File: config.mk
export PLATFORM = asap7
export DESIGN_NAME = swervolf_wb_master
export DESIGN_NICKNAME = d
export VERILOG_FILES = /design/src/rtl/swervolf_wb_pkg.sv /design/src/rtl/swervolf_wb_master.sv
export SDC_FILE = /design/constraint.sdc
export NUM_CORES = 1
export LEC_CHECK = 0
export ABC_AREA = 1
export BUFFER_PORTS_ARGS = -buffer_cell BUFx3_ASAP7_75t_R
export CORE_ASPECT_RATIO = 1.5
export CORE_UTILIZATION = 46
export CORNER = TC
export CTS_CLUSTER_SIZE = 25
export DETAILED_ROUTE_END_ITERATION = 10
export PLACE_DENSITY = 0.86
export SYNTH_ARGS = -nofsm -noshare
export SYNTH_HDL_FRONTEND = slang
export SYNTH_SLANG_ARGS = --single-unit
File: constraint.sdc
# times in ps, capacitances in fF
create_clock -name i_clk -period 360 [get_ports i_clk]
set_input_delay 72 -clock i_clk [delete_from_list [all_inputs] [get_ports i_clk]]
set_output_delay 72 -clock i_clk [all_outputs]
set_load 10 [all_outputs]
File: src/rtl/swervolf_wb_pkg.sv
// Shared constants for the SweRVolf Wishbone single-transfer initiator:
// FSM state encoding, the data returned on write/timeout responses, default timeout.
package swervolf_wb_pkg;

    localparam logic [1:0] ST_IDLE = 2'd0;
    localparam logic [1:0] ST_BUS  = 2'd1;
    localparam logic [1:0] ST_RSP  = 2'd2;

    localparam logic [31:0] RSP_DAT_NONE = 32'h0;

    localparam int TIMEOUT_DEFAULT = 255;

endpackage

File: src/rtl/swervolf_wb_master.sv
// Wishbone classic single-transfer initiator: one valid/ready command becomes one
// bus cycle, and its result (read data or timeout error) is held on the response port.
module swervolf_wb_master
    import swervolf_wb_pkg::*;
#(
    parameter int AW      = 32,
    parameter int TIMEOUT = TIMEOUT_DEFAULT
) (
    input  logic          i_clk,
    input  logic          i_rst,

    // Both ports handshake on a rising clock edge where valid and ready are both
    // high; the sender keeps valid and its payload stable until that edge.
    input  logic          i_cmd_valid,
    output logic          o_cmd_ready,
    input  logic          i_cmd_we,
    input  logic [AW-1:0] i_cmd_adr,
    input  logic [31:0]   i_cmd_dat,
    input  logic [3:0]    i_cmd_sel,

    output logic          o_rsp_valid,
    input  logic          i_rsp_ready,
    output logic [31:0]   o_rsp_dat,
    output logic          o_rsp_err,

    output logic [AW-1:0] o_wb_adr,
    output logic [31:0]   o_wb_dat,
    output logic [3:0]    o_wb_sel,
    output logic          o_wb_we,
    output logic          o_wb_cyc,
    output logic          o_wb_stb,
    input  logic [31:0]   i_wb_rdt,
    input  logic          i_wb_ack,

    output logic [1:0]    o_dbg_state
);

    localparam bit TO_EN = (TIMEOUT != 0);
    localparam int CW    = (TIMEOUT > 0) ? (($clog2(TIMEOUT + 1) > 0) ? $clog2(TIMEOUT + 1) : 1) : 1;
    localparam int CNT_LAST_I = (TIMEOUT > 0) ? TIMEOUT - 1 : 0;
    localparam logic [CW-1:0] CNT_LAST = CNT_LAST_I[CW-1:0];

    logic [1:0]    state_q, state_d;
    logic [CW-1:0] cnt_q, cnt_d;
    logic          cmd_ready_q, cmd_ready_d;
    logic          cyc_q, cyc_d;
    logic          we_q, we_d;
    logic [AW-1:0] adr_q, adr_d;
    logic [31:0]   dat_q, dat_d;
    logic [3:0]    sel_q, sel_d;
    logic          rsp_valid_q, rsp_valid_d;
    logic [31:0]   rsp_dat_q, rsp_dat_d;
    logic          rsp_err_q, rsp_err_d;

    always_comb begin
        state_d     = state_q;
        cnt_d       = cnt_q;
        cyc_d       = cyc_q;
        we_d        = we_q;
        adr_d       = adr_q;
        dat_d       = dat_q;
        sel_d       = sel_q;
        rsp_valid_d = rsp_valid_q;
        rsp_dat_d   = rsp_dat_q;
        rsp_err_d   = rsp_err_q;

        case (state_q)
            ST_IDLE: begin
                if (i_cmd_valid && cmd_ready_q) begin
                    we_d    = i_cmd_we;
                    adr_d   = i_cmd_adr;
                    dat_d   = i_cmd_dat;
                    sel_d   = i_cmd_sel;
                    cyc_d   = 1'b1;
                    cnt_d   = '0;
                    state_d = ST_BUS;
                end
            end
            ST_BUS: begin
                // Ack is checked first so an ack landing on the expiry cycle still completes.
                if (i_wb_ack) begin
                    cyc_d       = 1'b0;
                    rsp_dat_d   = we_q ? RSP_DAT_NONE : i_wb_rdt;
                    rsp_err_d   = 1'b0;
                    rsp_valid_d = 1'b1;
                    state_d     = ST_RSP;
                end else if (TO_EN && (cnt_q == CNT_LAST)) begin
                    cyc_d       = 1'b0;
                    rsp_dat_d   = RSP_DAT_NONE;
                    rsp_err_d   = 1'b1;
                    rsp_valid_d = 1'b1;
                    state_d     = ST_RSP;
                end else begin
                    cnt_d = cnt_q + 1'b1;
                end
            end
            ST_RSP: begin
                if (i_rsp_ready) begin
                    rsp_valid_d = 1'b0;
                    state_d     = ST_IDLE;
                end
            end
            default: begin
                state_d = ST_IDLE;
                cyc_d   = 1'b0;
            end
        endcase

        cmd_ready_d = (state_d == ST_IDLE);
    end

    always_ff @(posedge i_clk or posedge i_rst) begin
        if (i_rst) begin
            state_q     <= ST_IDLE;
            cnt_q       <= '0;
            cmd_ready_q <= 1'b0;
            cyc_q       <= 1'b0;
            we_q        <= 1'b0;
            adr_q       <= '0;
            dat_q       <= '0;
            sel_q       <= '0;
            rsp_valid_q <= 1'b0;
            rsp_dat_q   <= '0;
            rsp_err_q   <= 1'b0;
        end else begin
            state_q     <= state_d;
            cnt_q       <= cnt_d;
            cmd_ready_q <= cmd_ready_d;
            cyc_q       <= cyc_d;
            we_q        <= we_d;
            adr_q       <= adr_d;
            dat_q       <= dat_d;
            sel_q       <= sel_d;
            rsp_valid_q <= rsp_valid_d;
            rsp_dat_q   <= rsp_dat_d;
            rsp_err_q   <= rsp_err_d;
        end
    end

    assign o_cmd_ready = cmd_ready_q;
    assign o_wb_cyc    = cyc_q;
    assign o_wb_stb    = cyc_q;
    assign o_wb_we     = we_q;
    assign o_wb_adr    = adr_q;
    assign o_wb_dat    = dat_q;
    assign o_wb_sel    = sel_q;
    assign o_rsp_valid = rsp_valid_q;
    assign o_rsp_dat   = rsp_dat_q;
    assign o_rsp_err   = rsp_err_q;
    assign o_dbg_state = state_q;

endmodule

File: asap7_excerpts/config.mk
# Excerpt of asap7/config.mk
# The design's config.mk overrides what is set with ?=.
export DONT_USE_CELLS          = *x1p*_ASAP7* *xp*_ASAP7*
export DONT_USE_CELLS          += SDF* ICG*
export IO_PLACER_H             ?= M4
export IO_PLACER_V             ?= M5
export MIN_ROUTING_LAYER       ?= M2
export MIN_CLK_ROUTING_LAYER   ?= M4
export MAX_ROUTING_LAYER       ?= M7
File: asap7_excerpts/tech.lef
# Excerpt of asap7/lef/asap7_tech_1x_201209.lef
LAYER M1
  TYPE ROUTING ;
  DIRECTION VERTICAL ;
  PITCH 0.036 ;
  WIDTH 0.018 ;
END M1
LAYER M2
  TYPE ROUTING ;
  DIRECTION HORIZONTAL ;
  WIDTH 0.018 ;
  PITCH 0.045 0.036 ;
END M2
LAYER M3
  TYPE ROUTING ;
  DIRECTION VERTICAL ;
  PITCH 0.036 ;
  WIDTH 0.018 ;
END M3
LAYER M4
  TYPE ROUTING ;
  DIRECTION HORIZONTAL ;
  PITCH 0.048 ;
  WIDTH 0.024 ;
END M4
LAYER M5
  TYPE ROUTING ;
  DIRECTION VERTICAL ;
  PITCH 0.048 ;
  WIDTH 0.024 ;
END M5
LAYER M6
  TYPE ROUTING ;
  DIRECTION HORIZONTAL ;
  PITCH 0.064 ;
  WIDTH 0.032 ;
END M6
LAYER M7
  TYPE ROUTING ;
  DIRECTION VERTICAL ;
  PITCH 0.064 ;
  WIDTH 0.032 ;
  TYPE ROUTING ;
  DIRECTION VERTICAL ;
END M7
# Excerpt of asap7/lef/asap7sc7p5t_28_R_1x_220121a.lef
SITE asap7sc7p5t
  CLASS CORE ;
  SIZE 0.054 BY 0.270 ;
END asap7sc7p5t
File: asap7_excerpts/setRC.tcl
# Excerpt of asap7/setRC.tcl
# Resistance in kohm and capacitance in fF, per um of wire. Final timing uses extracted values instead.
set_layer_rc -layer M2 -resistance 4.62311E-02 -capacitance 1.84542E-01
set_layer_rc -layer M3 -resistance 3.63251E-02 -capacitance 1.53955E-01
set_layer_rc -layer M4 -resistance 2.03083E-02 -capacitance 1.89434E-01
set_layer_rc -layer M5 -resistance 1.93005E-02 -capacitance 1.71593E-01
set_layer_rc -layer M6 -resistance 1.18619E-02 -capacitance 1.76146E-01
set_layer_rc -layer M7 -resistance 1.25311E-02 -capacitance 1.47030E-01
set_wire_rc -signal -resistance 3.23151E-02 -capacitance 1.73323E-01
set_wire_rc -clock -resistance 5.13971E-02 -capacitance 1.44549E-01
File: asap7_excerpts/cells.lib
/* Parts of the Liberty data used for synthesis and timing (excerpt, values as in the source).
   Cells: for some kinds of gate, the type with the most instances after synthesis of the first run.
   Some cells of the worst setup path after layout of the first run are included. Some of that
   path's arcs have their delay table, with only the index points near the path's slews and loads.
   Units and nominal conditions, the same in each file, are given once. Everything else is left out.
   */
/* asap7/lib/NLDM/asap7sc7p5t_AO_RVT_TT_nldm_211120.lib.gz */
library (asap7sc7p5t_AO_RVT_TT_nldm_211120) {
  delay_model : table_lookup;
  capacitive_load_unit (1,ff);
  leakage_power_unit : "1pW";
  time_unit : "1ps";
  voltage_unit : "1V";
  input_threshold_pct_fall : 50;
  input_threshold_pct_rise : 50;
  nom_temperature : 25;
  nom_voltage : 0.7;
  output_threshold_pct_fall : 50;
  output_threshold_pct_rise : 50;
  slew_lower_threshold_pct_fall : 10;
  slew_lower_threshold_pct_rise : 10;
  slew_upper_threshold_pct_fall : 90;
  slew_upper_threshold_pct_rise : 90;
  operating_conditions (PVT_0P7V_25C) {
    process : 1;
    temperature : 25;
    voltage : 0.7;
  }
  lu_table_template (delay_template_7x7_x1) {
    variable_1 : input_net_transition;
    variable_2 : total_output_net_capacitance;
  }
  cell (AO21x2_ASAP7_75t_R) {
    area : 0.10206;
    pin (Y) {
      direction : output;
      function : "(A1 * A2) + (B)";
      max_capacitance : 92.16;
      timing () {
        related_pin : "A1";
        timing_sense : positive_unate;
        timing_type : combinational;
        cell_rise (delay_template_7x7_x1) {
          index_1 ("80, 160");
          index_2 ("1.44, 2.88");
          values ( \
            "33.1814, 36.9999", \
            "40.9707, 44.9927" \
          );
        }
      }
    }
    pin (A1) {
      direction : input;
      capacitance : 0.556339;
      rise_capacitance : 0.556339;
      fall_capacitance : 0.548766;
    }
    pin (A2) {
      direction : input;
      capacitance : 0.5718;
      rise_capacitance : 0.5718;
      fall_capacitance : 0.571398;
    }
    pin (B) {
      direction : input;
      capacitance : 0.572446;
      rise_capacitance : 0.565206;
      fall_capacitance : 0.572446;
    }
  }
}
/* asap7/lib/NLDM/asap7sc7p5t_INVBUF_RVT_TT_nldm_220122.lib.gz */
library (asap7sc7p5t_INVBUF_RVT_TT_nldm_211120) {
  lu_table_template (delay_template_7x7_x1) {
    variable_1 : input_net_transition;
    variable_2 : total_output_net_capacitance;
  }
  cell (INVx1_ASAP7_75t_R) {
    area : 0.04374;
    leakage_power () {
      value : 51.1588;
    }
    pin (Y) {
      direction : output;
      function : "!A";
      max_capacitance : 46.08;
    }
    pin (A) {
      direction : input;
      capacitance : 0.619928;
      rise_capacitance : 0.619928;
      fall_capacitance : 0.619647;
    }
  }
  cell (INVx4_ASAP7_75t_R) {
    area : 0.08748;
    pin (Y) {
      direction : output;
      function : "!A";
      max_capacitance : 184.32;
      timing () {
        related_pin : "A";
        timing_sense : negative_unate;
        timing_type : combinational;
        cell_rise (delay_template_7x7_x1) {
          index_1 ("40, 80");
          index_2 ("2.88, 5.76");
          values ( \
            "14.9641, 20.2065", \
            "20.1329, 27.3178" \
          );
        }
      }
    }
    pin (A) {
      direction : input;
      capacitance : 2.33645;
      rise_capacitance : 2.3361;
      fall_capacitance : 2.33645;
    }
  }
}
/* asap7/lib/NLDM/asap7sc7p5t_OA_RVT_TT_nldm_211120.lib.gz */
library (asap7sc7p5t_OA_RVT_TT_nldm_211120) {
  lu_table_template (delay_template_7x7_x1) {
    variable_1 : input_net_transition;
    variable_2 : total_output_net_capacitance;
  }
  cell (OAI21x1_ASAP7_75t_R) {
    area : 0.11664;
    pin (Y) {
      direction : output;
      function : "(!A1 * !A2) + (!B)";
      max_capacitance : 46.08;
      timing () {
        related_pin : "A2";
        timing_sense : negative_unate;
        timing_type : combinational;
        cell_fall (delay_template_7x7_x1) {
          index_1 ("10, 20, 40");
          index_2 ("1.44, 2.88, 5.76");
          values ( \
            "11.2579, 15.4091, 23.6117", \
            "13.4981, 17.8524, 26.0543", \
            "16.9359, 21.9755, 30.9006" \
          );
        }
      }
    }
    pin (A1) {
      direction : input;
      capacitance : 1.1124;
      rise_capacitance : 1.1124;
      fall_capacitance : 1.09705;
    }
    pin (A2) {
      direction : input;
      capacitance : 0.952497;
      rise_capacitance : 0.952497;
      fall_capacitance : 0.952422;
    }
    pin (B) {
      direction : input;
      capacitance : 1.25069;
      rise_capacitance : 1.24855;
      fall_capacitance : 1.25069;
    }
  }
}
/* asap7/lib/NLDM/asap7sc7p5t_SEQ_RVT_TT_nldm_220123.lib */
library (asap7sc7p5t_SEQ_RVT_TT_nldm_220123) {
  lu_table_template (delay_template_7x7) {
    variable_1 : input_net_transition;
    variable_2 : total_output_net_capacitance;
  }
  cell (DFFASRHQNx1_ASAP7_75t_R) {
    area : 0.37908;
    leakage_power () {
      value : 288.555;
    }
    pin (QN) {
      direction : output;
      function : "IQN";
      max_capacitance : 46.08;
      timing () {
        related_pin : "CLK";
        timing_sense : non_unate;
        timing_type : rising_edge;
        cell_fall (delay_template_7x7) {
          index_1 ("10, 20, 40");
          index_2 ("2.88, 5.76, 11.52, 23.04");
          values ( \
            "68.9454, 82.3745, 103.994, 142.767", \
            "72.3062, 85.7377, 107.359, 146.133", \
            "77.9739, 91.4094, 113.046, 151.79" \
          );
        }
      }
    }
    pin (CLK) {
      direction : input;
      capacitance : 0.462899;
      rise_capacitance : 0.462899;
      fall_capacitance : 0.461096;
    }
    pin (D) {
      direction : input;
      capacitance : 0.561679;
      rise_capacitance : 0.561679;
      fall_capacitance : 0.558755;
    }
    pin (RESETN) {
      direction : input;
      capacitance : 0.73979;
      rise_capacitance : 0.73979;
      fall_capacitance : 0.737324;
    }
    pin (SETN) {
      direction : input;
      capacitance : 1.07945;
      rise_capacitance : 1.07724;
      fall_capacitance : 1.07945;
    }
    ff (IQN,IQNN) {
      clear : "!SETN";
      clocked_on : "CLK";
      next_state : "!D";
      preset : "!RESETN";
    }
  }
}
/* asap7/lib/NLDM/asap7sc7p5t_SIMPLE_RVT_TT_nldm_211120.lib.gz */
library (asap7sc7p5t_SIMPLE_RVT_TT_nldm_211120) {
  lu_table_template (delay_template_7x7_x1) {
    variable_1 : input_net_transition;
    variable_2 : total_output_net_capacitance;
  }
  cell (NAND2x2_ASAP7_75t_R) {
    area : 0.1458;
    pin (Y) {
      direction : output;
      function : "(!A) + (!B)";
      max_capacitance : 92.16;
      timing () {
        related_pin : "B";
        timing_sense : negative_unate;
        timing_type : combinational;
        cell_rise (delay_template_7x7_x1) {
          index_1 ("20, 40");
          index_2 ("1.44, 2.88, 5.76, 11.52, 23.04, 46.08");
          values ( \
            "13.4508, 16.9193, 22.8014, 34.3481, 57.3793, 103.087", \
            "17.9853, 22.6464, 30.0821, 42.0118, 64.8345, 110.384" \
          );
        }
      }
    }
    pin (A) {
      direction : input;
      capacitance : 1.92205;
      rise_capacitance : 1.92205;
      fall_capacitance : 1.84754;
    }
    pin (B) {
      direction : input;
      capacitance : 2.03952;
      rise_capacitance : 2.03814;
      fall_capacitance : 2.03952;
    }
  }
  cell (NOR2x1_ASAP7_75t_R) {
    area : 0.08748;
    leakage_power () {
      value : 82.0628;
    }
    pin (Y) {
      direction : output;
      function : "(!A * !B)";
      max_capacitance : 46.08;
    }
    pin (A) {
      direction : input;
      capacitance : 1.00136;
      rise_capacitance : 0.963743;
      fall_capacitance : 1.00136;
    }
    pin (B) {
      direction : input;
      capacitance : 1.01718;
      rise_capacitance : 1.01718;
      fall_capacitance : 1.01471;
    }
  }
  cell (NOR2x2_ASAP7_75t_R) {
    area : 0.1458;
    pin (Y) {
      direction : output;
      function : "(!A * !B)";
      max_capacitance : 92.16;
      timing () {
        related_pin : "B";
        timing_sense : negative_unate;
        timing_type : combinational;
        cell_fall (delay_template_7x7_x1) {
          index_1 ("20, 40");
          index_2 ("1.44, 2.88");
          values ( \
            "11.8038, 14.945", \
            "15.4181, 19.7415" \
          );
        }
      }
    }
    pin (A) {
      direction : input;
      capacitance : 1.93079;
      rise_capacitance : 1.86264;
      fall_capacitance : 1.93079;
    }
    pin (B) {
      direction : input;
      capacitance : 2.05083;
      rise_capacitance : 2.05083;
      fall_capacitance : 2.04352;
    }
  }
}
; Use of the excerpt's cells after synthesis of the first run
[synth_cells_by_type]
columns = cell_type, count, total_area_um2
row1 = INVx1, 117, 5.118
row2 = DFFASRHQNx1, 115, 43.594
row3 = NOR2x1, 81, 7.086
row4 = AO21x2, 29, 2.960
row5 = OAI21x1, 6, 0.700
row6 = NAND2x2, 4, 0.583
row7 = NOR2x2, 3, 0.437
row8 = INVx4, 1, 0.087
row9 = other types (22), 191, 18.502
row10 = total, 547, 79.067

; Slew, load and delay along the final worst setup path of the first run
; Extracted parasitics: loads include the wires, and delays are computed at the effective capacitance, not at the whole load.
[layout_launch]
kind = flip-flop to flip-flop
launch_clk_at_ps = 81.5
[layout_path_arcs]
columns = cell_type, pins, edge_in_out, input_wire_delay_ps, input_transition_ps, load_fF, arc_delay_ps
row1 = DFFASRHQNx1, CLK -> QN, rise -> fall, 0.0, 13.8, 7.95, 91.6
row2 = INVx4, A -> Y, fall -> rise, 0.4, 73.2, 3.31, 20.2
row3 = NOR2x2, B -> Y, rise -> fall, 0.2, 23.7, 2.23, 14.2
row4 = NAND2x2, B -> Y, fall -> rise, 0.2, 27.6, 2.13, 17.0
row5 = OAI21x1, A2 -> Y, rise -> fall, 0.1, 21.6, 3.79, 20.7
row6 = NAND2x2, B -> Y, fall -> rise, 0.2, 33.0, 27.59, 67.4
row7 = AO21x2, A1 -> Y, rise -> rise, 9.6, 142.3, 0.69, 37.2
[layout_path_end]
arrival_time_ps = 360.6
t_required_ps = 420.6
setup_slack_ps = 60.0

==> flow_summary_export.csv, run 1 <==
group,metric,value,unit
run_status,run_status,"finished clean",
setup_path,required,421,ps
sta,fin_setup_tns,0,ps
setup_path,path_max_fanout,35,
cts,cts_hold_buf,0,
floorplanning,die-area,229,sq um
logic_synthesis,ys_seq_area_share,55.1,%
floorplanning,fp.coreArea,169,sq um
route,drtIter0Drc,165,
placed_design,place_congestion,0.555,
setup_path,worstRegToRegCells,6,
final_layout,nNetsFinal,975,
global_route,grt_usage,9.53,%
global_route,grt_pass1_wl,2790,um
route,routed_wl,1790,um
sta,slew_headroom,55.5,%
floorplanning,io_pins,214,
sta,rsz0062_at_grt,"no",
logic_synthesis,syn_area,79.1,sq um
setup_path,reg2reg_slack,60,ps
run,drv_cap,0,
floorplanning,start_util,46.7,%
setup_path,worst_setup_path_end_kind,"flip-flop",
cts,cts_buffers,17,
cts,cts_sinks,115,
setup_path,max_stage_delay,92,ps
logic_synthesis,synth_warnings,1,
setup_path,path_delay_family,"simple AND/OR/NAND/NOR gates",
final_layout,antenna_cells,0,
placed_design,dp_hpwl,1380,um
sta,report.final.slew_viol_count,0,
logic_synthesis,async_flop_share,100,%
final_layout,drive_gt1_share,35.3,%
route,drt_first_pass_iters,4,
sta,setup_viol,0,
route,dr_wl_m3,905,um
final_layout,fin_util,64.1,%
final_layout,area_delta_synth_final,37.4,%
setup_path,worstPathArrival,361,ps
setup_path,worstSetupPathType,"reg -> reg",
cts,path_clk_slew,16,ps
cts,cts_resized,0,
sta,hold_viol_final,0,
route,drt-m2-wl,540,um
logic_synthesis,yosysUniqueCellTypes,30,
route,postRouteAntennaNets,0,
setup_path,r2r-start,"cnt_q[0]$_DFFE_PP0P_",
setup_path,crit_start,"cnt_q[0]$_DFFE_PP0P_",
sta,max_freq,3.33,GHz
sta,hold_ws,7.32,ps
logic_synthesis,synthCells,547,
setup_path,slowest_stage,"DFFASRHQNx1",
setup_path,worst_setup_path_start_kind,"flip-flop",
global_route,grt-ovfl-total,0,
power_and_ir_drop,peakVddDrop,0.0124,V
floorplanning,die_h,18.1,um
global_route,grt_pass1_vias,5614,
logic_synthesis,synth_ff_type,"DFFASRHQNx1",
logic_synthesis,postSynthAreaPerCell,0.145,sq um
cts,cts_setup_buffers,0,
setup_path,crit_cells,6,
sta,clock_skew,4.90,ps
floorplanning,dieWidth,12.7,um
route,drc,0,
cts,cts.path.max_buffers,2,
setup_path,r2r_end,"o_rsp_dat[3]$_DFFE_PP0P_",
setup_path,path_common_cell,"NAND2x2",
placed_design,portBuffers,213,
cts,cts_tree,"built",
setup_path,endpoint,"o_rsp_dat[3]$_DFFE_PP0P_",
power_and_ir_drop,power_density,24600,nW/um^2
route,viasPerCell,5.82,
route,vias,5820,
hold_path,holdPathStages,2,
cts,cts-root-buf,"BUFx4",
setup_path,crit_chain,"INVx4 -> NOR2x2 -> NAND2x2 -> OAI21x1 -> NAND2x2 -> AO21x2",
logic_synthesis,synth-seq-cells,115,
sta,fin_crit,300,ps
sta,post-route-period-util,83.3,%
power_and_ir_drop,leakagePower,76.8,nW
hold_path,hp-class,"in -> reg",
global_route,grt_max_degree,56,
sta,worst_pin_slew,142,ps
power_and_ir_drop,total_power,2.67,mW
setup_path,path_buf_inv,1,
route,dr_wl_m4,141,um
cts,clk_latency,81,ps
route,wire_per_inst,1.79,um
cts,htree_levels,4,
floorplanning,rows,59,
## Yosys cell counts, types with 2 or more instances
cell	count	area [sq um]
BUFx4f	5	0.583
AND2x2	3	0.262
AND4x1	24	2.45
NOR2x1	81	7.09
BUFx2	11	0.802
AND3x1	2	0.175
INVx1	117	5.12
INVx2	3	0.175
BUFx8	4	0.700
DFFASRHQNx1	115	43.6
NOR2x2	3	0.437
NAND2x2	4	0.583
AO21x2	29	2.96
OAI21x1	6	0.700
BUFx3	5	0.437
BUFx6f	7	1.02
AO21x1	74	6.47
AOI21x1	8	0.933
NAND2x1	27	2.36
AND4x2	8	0.933
OA21x2	2	0.204
## power breakdown
group	total [mW]	switching (mW)	internal [mW]
registers	0.723	0.113	0.610
clock network	0.420	0.167	0.253
logic	1.53	1.04	0.493
## metrics by stage
step	instance area, sq um	worst slack, ps	cells
floorplan	84.1	107	661
global placement	104	61.0	968
detailed placement	104	59.2	968
CTS	109	63.1	1000
global route	109	51.7	1000
finish	109	60.0	1000
## state kept, by name, summed over array words and instances (netlist names)
| register | cells |
|---|---|
| o_rsp_dat | 32 |
| o_wb_adr | 32 |
| o_wb_dat | 32 |
| cnt_q | 8 |
| o_wb_sel | 4 |
| o_dbg_state | 2 |
| o_cmd_ready | 1 |
| o_rsp_err | 1 |
| o_rsp_valid | 1 |
| o_wb_cyc | 1 |
| o_wb_we | 1 |
## metal layers
metal	track usage, %	vias to the layer above	part of all wire, %
M1	-	2220	-
M2	17.5	3027	30
M3	20.0	392	50
M4	3.05	181	7.9
M5	6.35	0	11
M6	0	0	0
M7	0	-	0
## logic make-up after synthesis
kind of cell | count (synthesis) | share of synthesized area (%)
AOI/OAI and AO/OA | 121 | 14.6
xor gates and xnor gates | 1 | 0.203
and+or+nand+nor | 156 | 18.7
other | 1 | 0.0553
buffers and inverters | 153 | 11.3
DFF | 115 | 55.1
## cell usage in the layout (no fill, tap or decap), drive strengths merged
master     instances
AOI22              1
AO21             103
OR4                1
BUF              243
DFFASRHQN        115
INV              131
NOR2              84
AND4              32
OR3                1
XNOR2              1
OAI21              6
AND2               3
AOI21              8
NAND2             31
AND3               3
OA21               2
TIEHI            115
OAI22              1
OR2                1
## layout make-up
class	instances	area, sq um
Tie cell	115	5.03
Clock inverter	10	0.860
Tap cell	118	3.44
Fill cell	892	60.8
Clock buffer	22	4.23
Multi-Input combinational cell	278	26.5
Sequential cell	115	43.6
Timing Repair Buffer	221	19.6
Inverter	121	5.41
## how the worst min path moves through the flow
| stage | to | from | slack (ps) |
|---|---|---|---|
| 2_1_floorplan | o_rsp_valid$_DFFE_PP0P_ | o_rsp_valid$_DFFE_PP0P_ | 55 |
| 3_3_place_gp | o_rsp_valid$_DFFE_PP0P_ | o_rsp_valid$_DFFE_PP0P_ | 57 |
| 3_5_place_dp | o_rsp_valid$_DFFE_PP0P_ | o_rsp_valid$_DFFE_PP0P_ | 58 |
| 4_1_cts | o_wb_sel[3]$_DFFE_PP0P_ | i_cmd_sel[3] | 6 |
| 5_1_grt | o_wb_dat[9]$_DFFE_PP0P_ | i_cmd_dat[9] | 4 |
| 6_report | o_wb_dat[9]$_DFFE_PP0P_ | i_cmd_dat[9] | 7 |
## worst register-to-register path: stages, from the launching register on
cell and delay [ps]:
DFFASRHQNx1 92, INVx4 21, NOR2x2 14, NAND2x2 17
OAI21x1 21, NAND2x2 68, AO21x2 47
Note: power is estimated with default switching activity, not from simulation.
==> run 2: changes to the inputs <==
PLACE_DENSITY = 0.84   (was 0.86)
clock period = 290 ps   (was 360 ps; I/O delays follow)
==> run 2 against run 1 <==
Against the previous run:
- total power grew 26%
- flip-flop and latch count is the same
- cell area grew 5.6%
- critical path type is now reg -> out
- register-to-register slack lost 40 ps
- global-route usage grew 0.21 points
- non-clock buffer count grew 79
- setup slack lost 47 ps
- wire length grew 2.3%
- first-iteration DRC count shrank 37%
- combinational power grew 27%
==> flow_summary_export.csv, run 2 (synthesis gave the netlist of run 1 again) <==
group,metric,value,unit
floorplanning,die-area,229,sq um
route,drtIter0Drc,104,
power_and_ir_drop,total_power,3.36,mW
route,vias,6209,
floorplanning,die_h,18.1,um
route,wire_per_inst,1.70,um
sta,worst_pin_slew,133,ps
setup_path,required,232,ps
final_layout,nNetsFinal,1054,
final_layout,area_delta_synth_final,45.1,%
route,drt_first_pass_iters,3,
setup_path,worstPathArrival,219,ps
setup_path,crit_chain,"INVx1 -> BUFx3",
sta,report.final.slew_viol_count,0,
sta,setup_viol,0,
sta,rsz0062_at_grt,"no",
cts,cts.path.max_buffers,2,
floorplanning,fp.coreArea,169,sq um
global_route,grt-ovfl-total,0,
final_layout,mostFrequentLayoutCell,"BUFx3",
run,drv_cap,0,
sta,hold_viol_final,0,
setup_path,worst_setup_path_end_kind,"output port",
sta,max_freq,3.61,GHz
final_layout,antenna_cells,0,
placed_design,placed_area,105,sq um
power_and_ir_drop,peakVddDrop,0.0174,V
cts,cts_sinks,115,
run_status,run_status,"finished clean",
power_and_ir_drop,power_density,29300,nW/um^2
sta,fin_setup_tns,0,ps
final_layout,num-fill-cells,845,
placed_design,dp_hpwl,1380,um
route,postRouteAntennaNets,0,
cts,htree_levels,4,
setup_path,worstSetupPathType,"reg -> out",
setup_path,max_stage_delay,71,ps
cts,cts-root-buf,"BUFx4",
floorplanning,start_util,46.7,%
global_route,grt_pass1_vias,6093,
final_layout,mostFrequentLayoutCells,"BUFx3 (224), INVx1 (116), DFFASRHQNx1 (115), TIEHIx1 (115), NOR2x1 (81)",
sta,clock_skew,4.90,ps
route,routed_wl,1840,um
cts,cts_buffers,17,
final_layout,drive_gt1_share,40.5,%
setup_path,worst_setup_path_start_kind,"flip-flop",
setup_path,slowest_stage,"DFFASRHQNx1",
cts,clk_latency,81,ps
setup_path,crit_start,"o_dbg_state[0]$_DFF_PP0_",
floorplanning,dieWidth,12.7,um
floorplanning,rows,59,
power_and_ir_drop,leakagePower,83.5,nW
placed_design,post-place-ws,18.7,ps
sta,slew_headroom,58.6,%
sta,worst_slack,12.7,ps
sta,fin_crit,277,ps
placed_design,portBuffers,213,
cts,path_clk_slew,14,ps
floorplanning,io_pins,214,
global_route,grt_pass1_wl,2870,um
sta,post-route-period-util,95.6,%
cts,cts_tree,"built",
final_layout,fin_area,115,sq um
hold_path,hp-class,"in -> async",
route,drc,0,
global_route,grt_usage,9.74,%
placed_design,place_congestion,0.563,
setup_path,path_max_fanout,4,
cts,cts_setup_buffers,0,
final_layout,fin_util,67.7,%
global_route,grt_max_degree,79,
route,viasPerCell,5.76,
setup_path,r2r-start,"o_dbg_state[1]$_DFF_PP0_",
## run 2: cell types whose count changed in the layout (fill, tap and decap cells not counted), sizes merged
| cell | delta |
|---|---|
| BUF | +79 |
| INV | -1 |
## run 2: per-stage QoR
stage | std cells | hold WS, ps
global route | 1078 | 3.83
global placement | 977 | 57.2
CTS | 1078 | 5.74
detailed placement | 977 | 58.0
floorplan | 661 | 54.8
finish | 1078 | 4.80
## run 2: final timing paths
| path | to | slack [ps] | depth (start not counted) |
|---|---|---|---|
| max | o_dbg_state[0] | 13 | 2 |
| min | o_rsp_dat[10]$_DFFE_PP0P_ | 5 | 3 |
| max reg2reg | cnt_q[5]$_DFFE_PP0P_ | 20 | 6 |
| min reg2reg | o_rsp_valid$_DFFE_PP0P_ | 57 | 1 |
| max in group asynchronous | o_wb_adr[0]$_DFFE_PP0P_ | 184 | 4 |
| min in group i_clk | o_dbg_state[1]$_DFF_PP0_ | 7 | 3 |
## run 2: timing repair
item / CTS / global route
hold buffers: 70 / 0
setup endpoints to repair: 0 / 0
endpoints found under the hold margin: 94 / 0
gates resized for setup: 0 / 0
## run 2: cell type report
cell class | count | area [sq um] | area share, %
multi-input cells | 278 | 26.5 | 23.1
well taps | 118 | 3.44 | 3.00
clock inverters | 9 | 0.831 | 0.724
clock buffers | 22 | 4.26 | 3.71
repair buffers | 300 | 25.7 | 22.4
tie cells | 115 | 5.03 | 4.38
flip-flops and latches | 115 | 43.6 | 38.0
inverters | 121 | 5.41 | 4.71
## run 2: critical path, delay by kind of cell (launching register included)
family / cells / cell delay (ps)
buffers and inverters: 2 / 66
flip-flops: 1 / 71
## run 2: where the power goes
part / internal, mW / switching (mW) / total, mW
Clock: 0.317 / 0.207 / 0.524
Combinational: 0.643 / 1.30 / 1.95
Sequential: 0.757 / 0.133 / 0.890
Total: 1.72 / 1.64 / 3.36
## run 2: metal layers
layer	vias up	track usage (%)	routed length, um
M5	0	5.98	187
M1	2377	-	-
M6	0	0	0
M2	3216	17.8	544
M7	-	0	0
M3	433	21.3	955
M4	183	2.69	148
==> run 3: changes to the inputs <==
REMOVE_ABC_BUFFERS = 1   (was unset)
SLEW_MARGIN = 25   (was unset)
==> run 3 against run 2 <==
Against the previous run:
- first-iteration DRC count up 9.6%
- wire length up 0.33%
- clock power down 4.0%
- fmax up 1.1%
- sequential share of layout area down 0.12 points
- critical path depth unchanged
- register-to-register slack about the same
- flip-flop and latch count unchanged
- hold slack better by 0.11 ps
- highest routed layer unchanged
- setup slack better by 2.9 ps
==> flow_summary_export.csv, run 3 (synthesis gave the netlist of run 1 again) <==
group,metric,value,unit
run_status,run_status,"finished clean",
sta,worst_slack,15.6,ps
setup_path,required,232,ps
final_layout,regArea,43.6,sq um
cts,htree_levels,4,
floorplanning,die_h,18.1,um
setup_path,crit_chain,"INVx2 -> BUFx3",
floorplanning,die-area,229,sq um
final_layout,fin_util,67.9,%
setup_path,path_max_fanout,4,
power_and_ir_drop,peakVddDrop,0.0145,V
final_layout,nNetsFinal,1056,
global_route,grt_usage,9.77,%
setup_path,path_delay_family,"flip-flops",
setup_path,worst_setup_path_start_kind,"flip-flop",
cts,path_clk_slew,15,ps
route,vias,6128,
hold_path,min_to,"o_dbg_state[1]$_DFF_PP0_",
route,dr_wl_m4,175,um
sta,worst_pin_slew,129,ps
final_layout,mostFrequentLayoutCells,"BUFx3 (222), INVx1 (115), DFFASRHQNx1 (115), TIEHIx1 (115), NOR2x1 (81)",
power_and_ir_drop,leakagePower,83.6,nW
route,drtIter0Drc,114,
setup_path,path_buf_inv,2,
final_layout,mostFrequentLayoutCell,"BUFx3",
route,drc,0,
setup_path,worstRegToRegCells,5,
cts,cts_tree,"built",
sta,fin_setup_tns,0,ps
setup_path,worstPathArrival,216,ps
sta,clock_skew,6.51,ps
final_layout,drive_gt1_share,40.8,%
route,drt-m2-wl,558,um
hold_path,holdPathStages,3,
placed_design,portBuffers,213,
cts,clk_latency,83,ps
setup_path,r2r-start,"o_dbg_state[0]$_DFF_PP0_",
setup_path,slowest_stage,"DFFASRHQNx1",
floorplanning,rows,59,
hold_path,hp-class,"in -> reg",
route,dr_wl_m3,967,um
sta,report.final.slew_viol_count,0,
sta,hold_viol_final,0,
sta,post-route-period-util,94.6,%
final_layout,area_delta_synth_final,45.6,%
hold_path,hold_start,"i_rsp_ready",
sta,hold_ws,4.91,ps
route,postRouteAntennaNets,0,
placed_design,dp_hpwl,1350,um
run,drv_cap,0,
floorplanning,fp.coreArea,169,sq um
global_route,grt_pass1_wl,2920,um
cts,cts_buffers,17,
setup_path,worstSetupPathType,"reg -> out",
route,drt_first_pass_iters,4,
global_route,grt_pass1_vias,6034,
global_route,grt-ovfl-total,0,
final_layout,multi_input_area,26.5,sq um
final_layout,num-fill-cells,799,
placed_design,place_congestion,0.544,
global_route,grt_max_degree,79,
route,wire_per_inst,1.70,um
placed_design,post-place-ws,32.9,ps
setup_path,r2r_end,"o_wb_dat[8]$_DFFE_PP0P_",
floorplanning,dieWidth,12.7,um
route,viasPerCell,5.67,
sta,slew_headroom,59.8,%
sta,max_freq,3.64,GHz
setup_path,reg2reg_slack,20,ps
floorplanning,start_util,46.7,%
sta,fin_crit,274,ps
setup_path,worst_setup_path_end_kind,"output port",
power_and_ir_drop,power_density,29200,nW/um^2
sta,rsz0062_at_grt,"no",
floorplanning,io_pins,214,
cts,cts_sinks,115,
final_layout,antenna_cells,0,
setup_path,max_stage_delay,76,ps
sta,setup_viol,0,
cts,cts-root-buf,"BUFx4",
route,routed_wl,1840,um
cts,cts.path.max_buffers,2,
-- run 3: cell count changes in the layout (fill, tap and decap cells not counted), sizes merged --
| cell | change |
|---|---|
| BUF | -1 |
| CKINVDC | +1 |
| INV | +3 |
-- run 3: layout make-up --
class	instances	share of cell area, %
flip-flops and latches	115	37.9
multi-input cells	278	23.0
repair buffers	302	22.6
inverters	121	4.71
tie cells	115	4.37
clock buffers	19	3.14
well taps	118	2.99
clock inverters	13	1.27
-- run 3: how the worst max path moves through the flow --
| stage | slack, ps | start | cells past startpoint | to |
|---|---|---|---|---|
| 2_1_floorplan | -97 | o_dbg_state[1]$_DFF_PP0_ | 6 | cnt_q[2]$_DFFE_PP0P_ |
| 3_3_place_gp | 39 | cnt_q[3]$_DFFE_PP0P_ | 6 | o_rsp_dat[11]$_DFFE_PP0P_ |
| 3_5_place_dp | 33 | cnt_q[3]$_DFFE_PP0P_ | 7 | cnt_q[3]$_DFFE_PP0P_ |
| 4_1_cts | 4 | o_wb_we$_DFFE_PP0P_ | 2 | o_wb_we |
| 5_1_grt | 7 | o_dbg_state[0]$_DFF_PP0_ | 2 | o_dbg_state[0] |
| 6_report | 16 | o_dbg_state[0]$_DFF_PP0_ | 2 | o_dbg_state[0] |
-- run 3: power by group --
part           total (mW)  leakage (nW)  switching, mW  internal, mW
clock network       0.503          6.86          0.223         0.280
logic                1.96          57.6           1.31         0.655
registers           0.889          19.1          0.132         0.757
total                3.36          83.6           1.66          1.69
-- run 3: repair_timing --
item,in CTS,in global routing
hold buffers,70,0
setup buffers,0,3
setup endpoints to repair,0,2
hold endpoints to repair,98,0
gates resized for setup,0,1
-- run 3: worst register-to-register path, stage by stage, from the launching register on --
cell and delay [ps]:
DFFASRHQNx1 76, AND2x2 33, AND3x4 29, BUFx6f 34
NOR2x1 54, AO21x1 23
-- run 3: stage by stage --
stage / cell area [sq um] / std cells / total power [mW]
6_report: 115 / 1081 / 3.36
3_5_place_dp: 105 / 976 / 2.83
5_1_grt: 115 / 1081 / 3.44
4_1_cts: 115 / 1078 / 3.36
2_1_floorplan: 80.5 / 629 / 2.33
3_3_place_gp: 105 / 976 / 2.82
-- run 3: metal layers --
layer	global-route usage [%]	share of wire, %
M4	3.41	9.5
M7	0	0
M2	18.5	30
M5	4.44	7.6
M6	0	0
M3	21.4	53
